## config.mk

```make
export PLATFORM = ihp-sg13g2
export DESIGN_NAME = vdec_hs_crc
export DESIGN_NICKNAME = d
export VERILOG_FILES = /design/src/rtl/vdec_hs_pkg.sv /design/src/rtl/vdec_crc16_ser.sv /design/src/rtl/vdec_hs_crc.sv
export SDC_FILE = /design/constraint.sdc
export NUM_CORES = 1
export LEC_CHECK = 0
export ABC_AREA = 1
export BUFFER_PORTS_ARGS = -buffer_cell sg13g2_buf_2
export CORE_MARGIN = 18
export CORE_UTILIZATION = 50
export CTS_BUF_LIST = sg13g2_buf_8
export CTS_CLUSTER_SIZE = 5
export DETAILED_ROUTE_END_ITERATION = 10
export HOLD_SLACK_MARGIN = 0.15
export PLACE_DENSITY = 0.79
export SLEW_MARGIN = 30
export SYNTH_ARGS = -nofsm -noshare
export SYNTH_HDL_FRONTEND = slang
export SYNTH_SLANG_ARGS = --single-unit
```

## constraint.sdc

```tcl
create_clock -name clk -period 2.4 [get_ports clk]
set_clock_uncertainty 0.1 [all_clocks]
set_input_delay 0.48 -clock clk [delete_from_list [all_inputs] [get_ports clk]]
set_output_delay 0.48 -clock clk [all_outputs]
set_load 0.01 [all_outputs]
```

## src/rtl/vdec_hs_pkg.sv

```systemverilog
// Shared definitions for the HS decoder CRC check path.
// Mode encodings, CRC-16 constants and check FSM states.
package vdec_hs_pkg;

  localparam logic [1:0] HS_PART1 = 2'b00;
  localparam logic [1:0] HS_PART2 = 2'b01;
  localparam logic [1:0] HS_AGCH  = 2'b10;

  localparam logic [15:0] CRC16_POLY = 16'h1021;
  localparam int          CRC_LEN    = 16;

  typedef enum logic [1:0] {
    ST_IDLE = 2'b00,
    ST_READ = 2'b01,
    ST_CMP  = 2'b10,
    ST_DONE = 2'b11
  } crc_state_t;

endpackage

```

## src/rtl/vdec_crc16_ser.sv

```systemverilog
// Single-bit serial CRC-16 LFSR.
// Clear has priority over a data step.
module vdec_crc16_ser
  import vdec_hs_pkg::*;
#(
  parameter logic [15:0] POLY = CRC16_POLY
) (
  input  logic        clk,
  input  logic        rst,
  input  logic        clr,
  input  logic        en,
  input  logic        din,
  output logic [15:0] crc
);

  logic [15:0] crc_q;
  logic [15:0] crc_d;
  logic        fb;

  always_comb begin
    crc_d = crc_q;
    fb    = din ^ crc_q[15];
    if (clr) begin
      crc_d = '0;
    end else if (en) begin
      crc_d = {crc_q[14:0], 1'b0} ^ (fb ? POLY : 16'h0000);
    end
  end

  always_ff @(posedge clk or posedge rst) begin
    if (rst) crc_q <= '0;
    else     crc_q <= crc_d;
  end

  assign crc = crc_q;

endmodule

```

## src/rtl/vdec_hs_crc.sv

```systemverilog
// CRC check engine: streams decoded bits from the bit buffer,
// runs CRC-16 over the info bits and compares against masked parity.
module vdec_hs_crc
  import vdec_hs_pkg::*;
#(
  parameter int          ADDR_W = 7,
  parameter int          LEN_W  = 6,
  parameter logic [15:0] POLY   = 16'h1021
) (
  input  logic              clk,
  input  logic              rst,
  input  logic              crc_start,
  output logic              crc_done,
  output logic              crc_match,
  input  logic [1:0]        hs_mode,
  input  logic              agch_crc_sel,
  input  logic [15:0]       ue_id,
  input  logic [15:0]       ernti_pri,
  input  logic [15:0]       ernti_sec,
  input  logic [LEN_W-1:0]  info_len,
  output logic              mem_rd_en,
  output logic [ADDR_W-1:0] mem_rd_addr,
  input  logic              mem_rd_data,
  output logic              busy
);

  crc_state_t        state_q, state_d;
  logic [ADDR_W-1:0] addr_q, addr_d;
  logic [ADDR_W-1:0] idx_q, idx_d;
  logic [ADDR_W-1:0] n_q, n_d;
  logic [ADDR_W-1:0] k_q, k_d;
  logic [15:0]       mask_q, mask_d;
  logic [15:0]       rx_q, rx_d;
  logic              vld_q, vld_d;
  logic              match_q, match_d;
  logic              crc_clr, crc_en, rd_en;
  logic [15:0]       crc;
  logic [15:0]       mask_sel;

  vdec_crc16_ser #(.POLY(POLY)) u_crc (
    .clk (clk),
    .rst (rst),
    .clr (crc_clr),
    .en  (crc_en),
    .din (mem_rd_data),
    .crc (crc)
  );

  always_comb begin
    mask_sel = 16'h0000;
    if (hs_mode == HS_PART2)  mask_sel = ue_id;
    else if (hs_mode[1])      mask_sel = agch_crc_sel ? ernti_sec : ernti_pri;
  end

  always_comb begin
    state_d = state_q;
    addr_d  = addr_q;
    idx_d   = idx_q;
    n_d     = n_q;
    k_d     = k_q;
    mask_d  = mask_q;
    rx_d    = rx_q;
    vld_d   = 1'b0;
    match_d = match_q;
    crc_clr = 1'b0;
    crc_en  = 1'b0;
    rd_en   = 1'b0;
    unique case (state_q)
      ST_IDLE: begin
        if (crc_start) begin
          k_d     = ADDR_W'(info_len);
          n_d     = ADDR_W'(info_len) + ADDR_W'(CRC_LEN);
          mask_d  = mask_sel;
          addr_d  = '0;
          rx_d    = '0;
          match_d = 1'b0;
          crc_clr = 1'b1;
          state_d = ST_READ;
        end
      end
      ST_READ: begin
        rd_en = (addr_q != n_q);
        vld_d = rd_en;
        idx_d = addr_q;
        if (rd_en) addr_d = addr_q + 1'b1;
        // Data arriving now belongs to the read issued last cycle.
        if (vld_q) begin
          if (idx_q < k_q) crc_en = 1'b1;
          else             rx_d = {rx_q[14:0], mem_rd_data};
        end
        if (!rd_en && vld_q) state_d = ST_CMP;
      end
      ST_CMP: begin
        match_d = ((crc ^ mask_q) == rx_q);
        state_d = ST_DONE;
      end
      ST_DONE: state_d = ST_IDLE;
      default: state_d = ST_IDLE;
    endcase
  end

  always_ff @(posedge clk or posedge rst) begin
    if (rst) begin
      state_q <= ST_IDLE;
      addr_q  <= '0;
      idx_q   <= '0;
      n_q     <= '0;
      k_q     <= '0;
      mask_q  <= '0;
      rx_q    <= '0;
      vld_q   <= 1'b0;
      match_q <= 1'b0;
    end else begin
      state_q <= state_d;
      addr_q  <= addr_d;
      idx_q   <= idx_d;
      n_q     <= n_d;
      k_q     <= k_d;
      mask_q  <= mask_d;
      rx_q    <= rx_d;
      vld_q   <= vld_d;
      match_q <= match_d;
    end
  end

  assign mem_rd_en   = rd_en;
  assign mem_rd_addr = addr_q;
  assign busy        = (state_q != ST_IDLE);
  assign crc_done    = (state_q == ST_DONE);
  assign crc_match   = match_q;

endmodule

```

==> impl_metrics.yaml, run 1 <==
placement:
  place_congestion: 0.5564
  dp_hpwl_mm: 11.22
  dpl_cell_area_um2: 8232
  dp_slack_ps: 834.0
  port_buffers: 71
sta:
  relSlewSlack_pct: 89.72
  hold_slack_ps: 208.2
  period_minus_slack_ps: 1746
  tns_ps: 0
  tightest_slew_ps: 257.7
  slew_violations: 0
  hold_viol: 0
  fanout_violations: 1
  finalCritPeriodShare_pct: 72.75
  fin_ws_ps: 654.0
  fmax_mhz: 572.7
  setup_viol: 0
  rsz0062_at_grt: "false"
drt:
  metal4_length_um: 376
  dr.first_iter.drc_count: 228
  via_per_inst: 5.739
  num_vias: 3610
  wl_per_cell_um: 22.21
  first_pass_iters: 4
  route.metal3.wl_mm: 6.256
  routed_wl_mm: 13.97
  wl_metal2_mm: 7.335
  drc: 0
  ant_nets: 0
clock_tree:
  cts_buffer_depth: 2
  cts.sink_count: 75
  htree_levels: 4
  cts-root-buf: "buf_8"
  clkTransAtPathRegs_ps: 30
  cts_resized: 0
  clk_latency_ps: 230
  cts_tree: "done"
  ctsHoldBuffers: 0
  postCtsSetupBuffers: 0
  numCtsBuffers: 17
critical_path:
  crit_path_max_incr_delay_ps: 250
  crit_required_ps: 1820
  crit_type: "register to output port"
  crit_chain: "inv_1, nand2_1, nand4_1, nor2_1, nand2b_1, nand2_1, inv_1, buf_2"
  critPathMaxFanout: 6
  slowest_stage: "dfrbpq_1"
  end_kind: "output port"
  arrival_ps: 1170
  critical_path.startpoint_type: "register"
global_routing:
  gr-usage-all-layers_pct: 7.626
  grt_pass1_wl_mm: 22.44
  antenna_found_initial: 0
  overflow: 0
  grt_pass1_vias: 3617
  grt_max_degree: 17
synth:
  synth_area_leader_cell: "dfrbpq_1"
  synth_flop_cell: "dfrbpq_1"
  ys_top_cells_by_count: "114 x nand2_1, 75 x dfrbpq_1, 49 x inv_1, 42 x nand2b_1, 36 x nand3_1"
  synth_top_area_share_pct: 48.51
  syn_nets: 577
  ys_types: 27
  synth_seq_cells: 75
  synth-seq-area-share_pct: 48.51
  synth_warnings: 1
  netlist_area_um2: 7575
  synth_most_common_cell: "nand2_1"
  syn_inst: 516
  yosys-top-cells-area: "dfrbpq_1 49%, nand2_1 11%, nand2b_1 5.0%"
  syn_area_per_cell_um2: 14.68
power_and_ir_drop:
  power.total_mw: 4.762
  p_leak_nw: 430.9
  powerDensity_nw_per_um2: 549.9
  vdd_drop_max_mv: 11.19
run_status:
  status: "finished, violations left"
  violations: "max-fanout violations"
floorplanning:
  dieWidth_um: 159.1
  dieArea_um2: 25310
  n_tap_cell: 0
  start_util_pct: 51.16
  num_rows: 32
  die_h_um: 159.1
  pin_count: 72
  core_um2: 14810
flow_run:
  maxCapViolCount: 0
cells_and_area:
  finalInstanceArea_um2: 8660
  nNetsFinal: 687
  drive_above_1_share_pct: 17.01
  antennaDiodeCount: 0
  syn2layout_area_growth_pct: 14.32
min_path:
  hp-class: "register to register"
power by group:
group	switching (mW)	internal [mW]
logic	0.793	0.578
registers	0.245	2.30
clock network	0.323	0.521
total	1.36	3.40
cells by family after synthesis:
group	count (synthesis)	share of synthesized area (%)
AOI/OAI and AO/OA	77	9.692
DFF	75	48.51
buffers and inverters	78	8.145
muxes	3	0.7186
and+or+nand+nor	256	27.76
xor gates and xnor gates	27	5.174
layer usage:
layer,part of all wire [%],vias to the layer above,global-route usage (%)
Metal1,-,1938,-
Metal2,53,1611,19.64
Metal3,45,61,11.81
Metal4,2.7,0,0
Metal5,0,-,0
area by class of cell:
| type | count | area (µm²) |
|---|---|---|
| Fill cell | 813 | 6145 |
| Inverter | 53 | 303.0 |
| Clock inverter | 5 | 27.22 |
| Clock buffer | 17 | 401.0 |
| Sequential cell | 75 | 3674 |
| Timing Repair Buffer | 116 | 970.7 |
| Multi-Input combinational cell | 363 | 3284 |
final timing paths:
kind | start | to | slack [ps] | cells past startpoint
min reg2reg | rx_q[12] | rx_q[12] | 210 | 2
min | rx_q[12] | rx_q[12] | 210 | 2
max in group asynchronous | rst | rx_q[0] | 1110 | 4
max | mem_rd_addr[5] | mem_rd_en | 650 | 8
max reg2reg | state_q[0] | u_crc.crc[7] | 800 | 10
min in group asynchronous | rst | rx_q[10] | 580 | 2
registers in the layout (all words and copies together) (netlist names):
register	flops
crc_match	1
idx_q	7
k_q	2
mask_q	16
mem_rd_addr	7
n_q	7
rx_q	16
state_q	2
u_crc.crc	16
vld_q	1
placed cells by master (no fill, tap or decap), types with 3 or more instances in the layout:
| master | netlist | routed |
|---|---|---|
| nor2_2 | 4 | 4 |
| nand2_2 | 8 | 8 |
| a21oi_1 | 27 | 27 |
| nand2_1 | 114 | 114 |
| xor2_1 | 6 | 6 |
| buf_2 | 9 | 71 |
| nor2b_1 | 4 | 4 |
| buf_1 | 8 | 45 |
| nand3_1 | 36 | 36 |
| nor3_1 | 8 | 8 |
| o21ai_1 | 30 | 30 |
| xnor2_1 | 21 | 21 |
| inv_1 | 49 | 54 |
| dfrbpq_1 | 75 | 75 |
| a22oi_1 | 20 | 20 |
| nand4_1 | 3 | 3 |
| mux2_1 | 3 | 3 |
| nand2b_1 | 42 | 42 |
| buf_8 | 3 | 17 |
| nor2_1 | 33 | 33 |
worst max-delay path: cells and delay by family (launching register included):
family,cells,cell delay [ps]
flip-flops,1,250
buffers and inverters,3,270
AND/OR/NAND/NOR,5,440
through the flow:
stage	instances	utilization [%]
4_1_cts	629	58.49
3_5_place_dp	607	55.60
2_1_floorplan	516	-
6_report	629	58.49
3_3_place_gp	607	55.60
5_1_grt	629	58.49
Power figures use the tool's default switching activity.
==> run 2, diff against run 1 <==
- PLACE_DENSITY: 0.79 -> 0.82
- clock period: 2.4 -> 1.54 ns (I/O delays scaled with it)
==> impl_metrics.yaml, run 2 (synthesis gave the netlist of run 1 again) <==
sta:
  relSlewSlack_pct: 90.57
  fanout_violations: 1
  rsz0062_at_grt: "false"
  hold_viol: 0
  tightest_slew_ps: 236.3
  finalCritPeriodShare_pct: 93.47
  slew_violations: 0
  period_minus_slack_ps: 1439
  setup_viol: 0
  fmax_mhz: 694.7
  tns_ps: 0
drt:
  wl_per_cell_um: 22.54
  drc: 0
  via_per_inst: 5.666
  num_vias: 3626
  first_pass_iters: 4
  dr.first_iter.drc_count: 219
  ant_nets: 0
  routed_wl_mm: 14.43
global_routing:
  overflow: 0
  grt_pass1_wl_mm: 22.85
  antenna_found_initial: 0
  gr-usage-all-layers_pct: 7.792
  grt_max_degree: 17
  grt_pass1_vias: 3680
min_path:
  hold_path_depth: 3
  hp-class: "input pin to register"
critical_path:
  arrival_ps: 1030
  crit_type: "register to output port"
  critical_path.startpoint_type: "register"
  crit_required_ps: 1130
  critPathMaxFanout: 5
  reg2regPathDepth: 9
  end_kind: "output port"
clock_tree:
  htree_levels: 4
  cts_tree: "done"
  clk_latency_ps: 230
  numCtsBuffers: 17
  cts.sink_count: 75
  clkTransAtPathRegs_ps: 30
  cts-root-buf: "buf_8"
  cts_buffer_depth: 2
power_and_ir_drop:
  powerDensity_nw_per_um2: 854.2
  vdd_drop_max_mv: 15.46
  p_leak_nw: 428.9
  power.total_mw: 7.515
cells_and_area:
  layout_common_cells: "112 x nand2_1, 73 x buf_2, 69 x dfrbpq_1"
  nNetsFinal: 698
  final_common_cell: "nand2_1"
  fillers: 777
  antennaDiodeCount: 0
  drive_above_1_share_pct: 18.91
  post-route-util_pct: 59.42
  syn2layout_area_growth_pct: 16.14
  stdcell_count: 640
placement:
  place_congestion: 0.5538
  dp_cells: 613
  port_buffers: 71
  dp_hpwl_mm: 11.47
floorplanning:
  n_tap_cell: 0
  dieArea_um2: 25310
  die_h_um: 159.1
  num_rows: 32
  start_util_pct: 51.16
  core_um2: 14810
  pin_count: 72
  dieWidth_um: 159.1
flow_run:
  maxCapViolCount: 0
run_status:
  status: "finished, violations left"
  violations: "max-fanout violations"
run 2: cell count changes in the layout (fill, tap and decap cells not counted), moves of 2 or more:
cell / change
inv_1: -2
buf_1: +6
buf_2: +2
inv_2: +2
dfrbpq_1: -6
dfrbpq_2: +6
nand2_2: +2
nand2_1: -2
run 2: path summary, 6_finish.rpt:
kind	start	end	slack [ps]
hold reg to reg	crc_match	crc_match	200
min in group asynchronous	rst	mem_rd_addr[0]	360
hold / removal	info_len[3]	n_q[3]	170
setup / recovery	mem_rd_addr[1]	mem_rd_en	100
max in group asynchronous	rst	n_q[2]	700
setup reg to reg	state_q[0]	rx_q[8]	190
run 2: timing repair:
| item | in CTS | in global routing |
|---|---|---|
| setup buffers | 0 | 4 |
| hold buffers | 1 | 0 |
| gates resized for setup | 0 | 10 |
| endpoints found under the setup margin | 0 | 1 |
| endpoints found under the hold margin | 1 | 0 |
run 2: routing by layer:
layer / part of all wire (%) / vias up / wire length, µm / GRT usage, %
Metal1: - / 1965 / - / -
Metal2: 52 / 1582 / 7531 / 19.73
Metal3: 45 / 79 / 6454 / 12.22
Metal4: 3.1 / 0 / 443 / 0.1426
Metal5: 0 / - / 0 / 0
run 2: final cells by class:
type | count | area, µm² | area share [%]
Clock inverter | 5 | 27.22 | 0.3093
Timing Repair Buffer | 127 | 1087 | 12.35
Sequential cell | 75 | 3685 | 41.88
Multi-Input combinational cell | 363 | 3291 | 37.41
Clock buffer | 17 | 401.0 | 4.558
Inverter | 53 | 306.6 | 3.485
run 2: per-stage QoR:
step	setup slack, ps	hold WS, ps	area [µm²]
after floorplan	272.3	170.7	7577
after global placement	217.7	185.6	8303
after detailed placement	163.5	189.5	8303
after CTS	6.437	158.0	8747
after global routing	6.273	172.6	8798
final	100.6	174.4	8798
run 2: power by group:
| group | switching, mW | internal, mW | total (mW) |
|---|---|---|---|
| clock network | 0.506 | 0.811 | 1.32 |
| registers | 0.367 | 3.60 | 3.96 |
| logic | 1.28 | 0.951 | 2.23 |
| total | 2.16 | 5.36 | 7.51 |
run 2: worst max-delay path, stage by stage, from the launching register on:
cell and delay (ps):
dfrbpq_2 210, inv_1 40, nand2_1 30, nand4_1 160, nor2_1 90, nand2b_1 80, nand2_2 50, inv_1 50
buf_2 90
==> run 3, diff against run 2 <==
- CELL_PAD_IN_SITES_DETAIL_PLACEMENT: default -> 1
- CELL_PAD_IN_SITES_GLOBAL_PLACEMENT: default -> 2
- CORE_UTILIZATION: 50 -> 34
- PLACE_DENSITY: 0.82 -> 0.86
==> impl_metrics.yaml, run 3 (synthesis gave the netlist of run 1 again) <==
run_status:
  status: "finished, violations left"
  violations: "max-fanout violations"
floorplanning:
  num_rows: 39
  pin_count: 72
  start_util_pct: 34.53
  n_tap_cell: 0
  dieWidth_um: 185.3
  die_h_um: 185.3
  dieArea_um2: 34320
  core_um2: 21940
drt:
  wl_per_cell_um: 24.85
  wl_metal2_mm: 8.464
  ant_nets: 0
  drc: 0
  via_per_inst: 5.639
  routed_wl_mm: 15.91
  first_pass_iters: 4
  dr.first_iter.drc_count: 223
  num_vias: 3609
  route.metal3.wl_mm: 7.266
  metal4_length_um: 174
sta:
  finalCritPeriodShare_pct: 91.88
  setup_viol: 0
  tightest_slew_ps: 236.2
  hold_viol: 0
  relSlewSlack_pct: 90.58
  rsz0062_at_grt: "true"
  tns_ps: 0
  fmax_mhz: 706.7
  fanout_violations: 1
  slew_violations: 0
  hold_slack_ps: 170.1
  period_minus_slack_ps: 1415
cells_and_area:
  fillers: 1595
  nNetsFinal: 698
  layout_common_cells: "113 x nand2_1, 78 x buf_2, 70 x dfrbpq_1"
  antennaDiodeCount: 0
  stdcell_count: 640
  syn2layout_area_growth_pct: 16.81
  drive_above_1_share_pct: 19.84
  finalInstanceArea_um2: 8849
  final_common_cell: "nand2_1"
power_and_ir_drop:
  p_sw_share_pct: 29.00
  seqPwrFrac_pct: 52.4
  vdd_drop_max_mv: 10.05
  p_int_mw: 5.377
  p_leak_nw: 800.2
  switching_power_mw: 2.197
  combPwrFrac_pct: 29.9
  powerDensity_nw_per_um2: 856.0
  clkPwrFrac_pct: 17.7
global_routing:
  antenna_found_initial: 0
  gr-usage-all-layers_pct: 6.563
  grt_pass1_wl_mm: 25.54
  grt_pass1_vias: 4088
  overflow: 0
  grt_max_degree: 17
critical_path:
  startpoint: "mem_rd_addr[2]"
  crit_chain: "xnor2_1, nand4_1, nand2b_1, nand2_2, inv_2, buf_8"
  reg2regPathDepth: 12
  crit_required_ps: 1130
  r2r_setup_slack_ps: 190
  slowest_stage: "dfrbpq_1"
  crit_type: "register to output port"
  critical_path.startpoint_type: "register"
  end_kind: "output port"
  reg2reg_to: "u_crc.crc[11]"
  rr_startpoint: "n_q[1]"
  critPathMaxFanout: 6
  arrival_ps: 1010
  crit_path_max_incr_delay_ps: 250
min_path:
  hp-class: "input pin to register"
  hold_path_depth: 3
  hold_end: "n_q[3]"
  hold_start: "info_len[3]"
placement:
  port_buffers: 71
  place_congestion: 0.5553
  dp_cells: 610
  dpl_cell_area_um2: 8317
  dp_hpwl_mm: 12.86
clock_tree:
  htree_levels: 4
  cts.sink_count: 75
  numCtsBuffers: 17
  clkTransAtPathRegs_ps: 30
  cts-root-buf: "buf_8"
  cts_tree: "done"
  cts_buffer_depth: 2
  clk_latency_ps: 230
flow_run:
  maxCapViolCount: 0
-- run 3: how the worst max path moves through the flow --
stage / to / slack [ps] / cells after the start
2_1_floorplan: crc_match / 270 / 1
3_5_place_dp: mem_rd_addr[0] / 170 / 9
4_1_cts: mem_rd_en / 30 / 8
6_report: mem_rd_en / 130 / 6
5_1_grt: mem_rd_en / -10 / 7
3_3_place_gp: mem_rd_addr[4] / 210 / 9
-- run 3: worst max-delay path: cells and delay by family (launching register included) --
| kind | cells | cell delay, ps |
|---|---|---|
| xor+xnor | 1 | 120 |
| buf+inv | 2 | 110 |
| flops | 1 | 250 |
| simple gates | 3 | 290 |
-- run 3: final cells by class --
| class | instances | area, µm² | share of cell area (%) |
|---|---|---|---|
| Sequential cell | 75 | 3683 | 41.62 |
| Multi-Input combinational cell | 363 | 3288 | 37.15 |
| Timing Repair Buffer | 127 | 1138 | 12.86 |
| Clock buffer | 17 | 401.0 | 4.531 |
| Inverter | 53 | 312.1 | 3.527 |
| Clock inverter | 5 | 27.22 | 0.3076 |
-- run 3: through the flow --
stage	setup slack [ps]	power, mW	util (%)
2_1_floorplan	272.3	5.667	-
3_3_place_gp	211.4	6.110	37.92
3_5_place_dp	174.5	6.223	37.92
4_1_cts	30.63	7.593	39.98
5_1_grt	-11.51	8.073	40.34
6_report	125.0	7.575	40.34
-- run 3: power groups by stage --
stage	Sequential, mW	Combinational (mW)	Clock [mW]
floorplan	3.87	1.80	0
global placement	3.97	2.14	0
detailed placement	4.00	2.22	0
CTS	3.98	2.25	1.36
global route	4.04	2.58	1.45
finish	3.97	2.27	1.34
-- run 3: metal layers --
layer   GRT usage [%]  vias to the layer above  share of wire, %
Metal5              0                        -                 0
Metal2          16.01                     1609                53
Metal4        0.05252                        0               1.1
Metal3          10.75                       35                46
Metal1              -                     1965                 -
-- run 3: timing repair --
action	4_1_cts	5_1_grt
resized for setup	3	8
cloned	0	0
endpoints found under the setup margin	1	1
setup buffers	0	7
pin swaps	0	2
endpoints found under the hold margin	1	0
hold buffers	1	0
